## src/rtl/pipelined_addsub_pkg.sv

```systemverilog
// pipelined_addsub_pkg: shared width/depth defaults and add/sub mode encoding
package pipelined_addsub_pkg;
  localparam int DEF_WIDTH = 32;
  localparam int DEF_STAGES = 4;
  typedef enum logic {ADD = 1'b0, SUB = 1'b1} mode_e;
endpackage

```

## src/rtl/adder_slice.sv

```systemverilog
// adder_slice: combinational SW-bit ripple-carry slice
module adder_slice #(
  parameter int SW = 8
) (
  input  logic [SW-1:0] x,
  input  logic [SW-1:0] y,
  input  logic          cin,
  output logic [SW-1:0] s,
  output logic          cout
);
  assign {cout, s} = {1'b0, x} + {1'b0, y} + {{SW{1'b0}}, cin};
endmodule

```

## src/rtl/pipelined_addsub.sv

```systemverilog
// pipelined_addsub: STAGES-deep sliced carry-chain adder/subtractor with valid/ready flow control
module pipelined_addsub
  import pipelined_addsub_pkg::*;
#(
  parameter int WIDTH  = DEF_WIDTH,
  parameter int STAGES = DEF_STAGES
) (
  input  logic             clk,
  input  logic             rst_n,
  input  logic             in_valid,
  output logic             in_ready,
  input  logic [WIDTH-1:0] a,
  input  logic [WIDTH-1:0] b,
  input  logic             sub,
  output logic             out_valid,
  input  logic             out_ready,
  output logic [WIDTH-1:0] sum,
  output logic             carry_out,
  output logic             overflow,
  output logic             zero
);
  localparam int SW = WIDTH / STAGES;
  logic             v    [STAGES];
  logic             c    [STAGES];
  logic             ov   [STAGES];
  logic [WIDTH-1:0] a_q  [STAGES];
  logic [WIDTH-1:0] b_q  [STAGES];
  logic [WIDTH-1:0] s_q  [STAGES];
  logic             adv;
  assign adv       = !out_valid || out_ready;
  assign in_ready  = adv;
  assign out_valid = v[STAGES-1];
  assign sum       = s_q[STAGES-1];
  assign carry_out = c[STAGES-1];
  assign overflow  = ov[STAGES-1];
  assign zero      = out_valid && (sum == '0);
  for (genvar k = 0; k < STAGES; k++) begin : g_st
    logic [WIDTH-1:0] xa, xb, xs;
    logic             xc, xv, co;
    logic [SW-1:0]    ss;
    if (k == 0) begin : g_head
      assign xa = a;
      assign xb = (sub == SUB) ? ~b : b;
      assign xc = (sub == SUB);
      assign xs = '0;
      assign xv = in_valid;
    end else begin : g_tail
      assign xa = a_q[k-1];
      assign xb = b_q[k-1];
      assign xc = c[k-1];
      assign xs = s_q[k-1];
      assign xv = v[k-1];
    end
    adder_slice #(.SW(SW)) u_slice (
      .x   (xa[k*SW +: SW]),
      .y   (xb[k*SW +: SW]),
      .cin (xc),
      .s   (ss),
      .cout(co)
    );
    // stage register: on advance take the predecessor's operands, partial sum and carry; hold otherwise
    always_ff @(posedge clk or negedge rst_n) begin
      if (!rst_n) begin
        v[k]   <= 1'b0;
        c[k]   <= 1'b0;
        ov[k]  <= 1'b0;
        a_q[k] <= '0;
        b_q[k] <= '0;
        s_q[k] <= '0;
      end else if (adv) begin
        v[k]              <= xv;
        c[k]              <= co;
        ov[k]             <= (xa[WIDTH-1] == xb[WIDTH-1]) && (ss[SW-1] != xa[WIDTH-1]);
        a_q[k]            <= xa;
        b_q[k]            <= xb;
        s_q[k]            <= xs;
        s_q[k][k*SW +: SW] <= ss;
      end
    end
  end
endmodule

```

## config.mk

```make
export PLATFORM = ihp-sg13g2
export DESIGN_NAME = pipelined_addsub
export DESIGN_NICKNAME = d
export VERILOG_FILES = /design/src/rtl/pipelined_addsub_pkg.sv /design/src/rtl/adder_slice.sv /design/src/rtl/pipelined_addsub.sv
export SDC_FILE = /design/constraint.sdc
export NUM_CORES = 1
export LEC_CHECK = 0
export ABC_CLOCK_PERIOD_IN_PS = 1700
export BUFFER_PORTS_ARGS = -buffer_cell sg13g2_buf_2
export CAP_MARGIN = 20
export CORE_MARGIN = 18
export CORE_UTILIZATION = 45
export DETAILED_ROUTE_END_ITERATION = 8
export GPL_TIMING_DRIVEN = 0
export MAX_ROUTING_LAYER = Metal4
export PLACE_DENSITY_LB_ADDON = 0.08
export SLEW_MARGIN = 20
export SYNTH_ARGS = -nofsm -noshare
export SYNTH_HDL_FRONTEND = slang
export SYNTH_SLANG_ARGS = --single-unit
```

## constraint.sdc

```tcl
create_clock -name clk -period 1.7 [get_ports clk]
set_clock_uncertainty 0.05 [all_clocks]
set_input_delay 0.17 -clock clk [delete_from_list [all_inputs] [get_ports clk]]
set_output_delay 0.17 -clock clk [all_outputs]
set_load 0.05 [all_outputs]
```

==> flow_metrics.py <==
metrics = {
    "detailed_routing": {
        "route.metal4.wl_um": 597,
        "wl_metal3_um": 14500,
        "vias": 6286,
        "drt-metal2-wl_um": 17700,
        "wire_per_inst_um": 31.5,
        "postRouteAntennaNets": 0,
        "drc": 0,
        "drt_pre_antenna_iters": 4,
        "drt-total-wl_um": 32800,
        "via_per_inst": 6.03,
        "drtIter0Drc": 271,
    },
    "clock_tree": {
        "max-clock-path-buffers": 3,
        "cts-root-buf": "buf_8",
        "clk_latency_ns": 0.37,
        "numCtsBuffers": 49,
        "cts_tree": "done",
        "cts_sinks": 185,
        "h-tree-depth": 5,
        "clkSlewWorstSetupHoldPaths_ns": 0.03,
    },
    "yosys": {
        "yosysSeqAreaShare": 0.571,
        "syn_avg_cell_area_um2": 20.6,
        "synthTopCellsByArea": "dfrbpq_1 (57%), mux2_1 (14%), xnor2_1 (6.0%), o21ai_1 (3.4%), a21oi_1 (3.3%)",
        "synth_area_leader_cell": "dfrbpq_1",
        "synth_seq_cells": 185,
        "yosysMostFrequentCell": "dfrbpq_1",
        "synth_top_area_frac": 0.571,
        "netlist_instances": 771,
        "yosys.cell_types.count": 32,
        "synth_nets": 840,
        "ys_warn_count": 1,
        "yosys_most_used_dff": "dfrbpq_1",
        "synth_area_um2": 15900,
        "yosys-top-cells-count": "dfrbpq_1 (185), mux2_1 (123), xnor2_1 (66)",
    },
    "floorplanning": {
        "die_area_um2": 50100,
        "dieWidth_um": 224,
        "start_util": 0.458,
        "tap_cells": 0,
        "num_rows": 49,
        "io_pins": 106,
        "die_y_um": 224,
        "fp.coreArea_um2": 34700,
    },
    "grt": {
        "grt_usage": 0.121,
        "grt_pass1_wl_um": 50200,
        "grt_pass1_vias": 6922,
        "grt_overflow": 0,
        "grt_max_degree": 17,
        "grtUsagemetal4": 0.000868,
        "antenna_found_initial": 0,
        "grt_use_metal2": 0.220,
        "grt_busiest_layer": "Metal2",
        "metal3_usage": 0.138,
    },
    "final_layout": {
        "final_core_util": 0.570,
        "flow.area_growth_from_synthesis_pct": 24.5,
        "num-nets-final": 1106,
        "multiInputGateArea_um2": 6370,
        "drive_gt1_frac": 0.171,
        "antennaDiodeCount": 0,
        "regArea_um2": 9070,
        "nFillCells": 1789,
        "stdcell_count": 1042,
    },
    "worst_setup_path": {
        "r2r-start": "out_valid",
        "arrival_ns": 1.43,
        "cp-startpoint": "sum[9]",
        "cp-end-kind": "output port",
        "worst-endpoint-required_ns": 1.48,
        "critPathMaxFanout": 3,
        "path_class": "reg2out",
        "crit_path_start_kind": "register",
        "r2r_setup_slack_ns": 0.07,
    },
    "worst_hold_path": {
        "hold_path_class": "in2reg",
        "min-delay-start": "a[6]",
    },
    "pwr": {
        "ir_worst_vdd_mv": 30.8,
        "power_density_nw_per_um2": 943,
        "power_leakage_nw": 1090,
        "power_mw": 18.6,
    },
    "flow_run": {
        "drv_cap": 0,
    },
    "timing": {
        "fin_crit_sh": 0.969,
        "whs_ns": 0.0605,
        "setup_viol": 0,
        "slew_headroom": 0.863,
        "drv_slew": 0,
        "drv_fanout": 1,
        "hold_viol": 0,
        "finalCriticalPeriod_ns": 1.65,
        "max_slew.worst_pin.slew_ns": 0.345,
        "setup_tns_ns": 0,
        "rsz0062_at_grt": "true",
        "max_freq_ghz": 0.607,
    },
    "placement": {
        "portBuffers": 95,
        "globalplace.congestion": 0.645,
        "hpwlAfterDp_um": 25500,
        "place_inst": 933,
    },
    "run_status": {
        "violations": "max-fanout violations",
        "status": "finished with violations",
    },
}
## cell usage in the layout (no fill, tap or decap), types with 10 or more instances in the layout
cell,instances
dfrbpq_1,183
buf_16,17
mux2_1,123
nand3_1,12
buf_1,98
nor2_1,53
xnor2_1,66
o21ai_1,59
xor2_1,24
dlygate4sd3_1,50
a21oi_1,56
nand2_1,54
buf_8,38
inv_1,23
a21o_1,10
buf_2,103
## what timing repair did
action,4_1_cts,5_1_grt
gates resized for setup,19,13
hold endpoints to repair,50,0
pin swaps,3,4
setup endpoints to repair,101,71
hold buffers,50,0
setup buffers,1,3
gates cloned,0,0
## cell families after synthesis
| kind of cell | synth area share |
|---|---|
| compound gates | 0.0844 |
| xor+xnor | 0.0823 |
| mux | 0.141 |
| buf+inv | 0.0333 |
| flops | 0.571 |
| simple gates | 0.0885 |
## critical path: stages, from the launching register on
cell and delay, ns:
dfrbpq_1 0.21, nor4_2 0.21, nand4_1 0.22, nor4_2 0.26, buf_8 0.15
## routing by layer
metal	vias to the layer above	share of wire
Metal1	3341	-
Metal2	2870	0.54
Metal3	75	0.44
Metal4	0	0.018
Metal5	-	0
## sequential cells by signal (all words and copies together) (netlist names)
name	flops
overflow	1
g_st.xs	48
sum	32
carry_out	1
g_st.xc	3
out_valid	1
g_st.xb	48
g_st.xa	48
g_st.xv	3
## power by group
| part | internal [mW] | total (mW) | switching, mW |
|---|---|---|---|
| Combinational | 2.35 | 5.06 | 2.71 |
| Sequential | 8.50 | 9.42 | 0.918 |
| Clock | 2.80 | 4.15 | 1.35 |
| Total | 13.7 | 18.6 | 4.98 |
## stage by stage
| step | worst slack [ns] | cell area [um^2] |
|---|---|---|
| finish | 0.0526 | 19800 |
| global route | -0.0884 | 19800 |
| CTS | -0.0519 | 19700 |
| detailed placement | -0.364 | 17200 |
| global placement | -1.01 | 16700 |
| floorplan | 0.132 | 15900 |
## worst paths after layout
check / end / cells after the start
hold reg to reg: g_st[1].xs[2] / 2
setup reg to reg: g_st[1].xs[1] / 8
hold / removal: g_st[1].xs[6] / 4
setup / recovery: zero / 4
max in group asynchronous: sum[20] / 5
min in group asynchronous: g_st[2].xb[18] / 3
## layout make-up
class                      count  share of cell area
sequential                   185               0.459
timing repair buffer         216               0.114
inverter                      18             0.00514
buffer                        45              0.0218
clock inverter                 7             0.00193
clock buffer                  49              0.0761
multi-input combinational    522               0.322
Power figures use the tool's default switching activity.
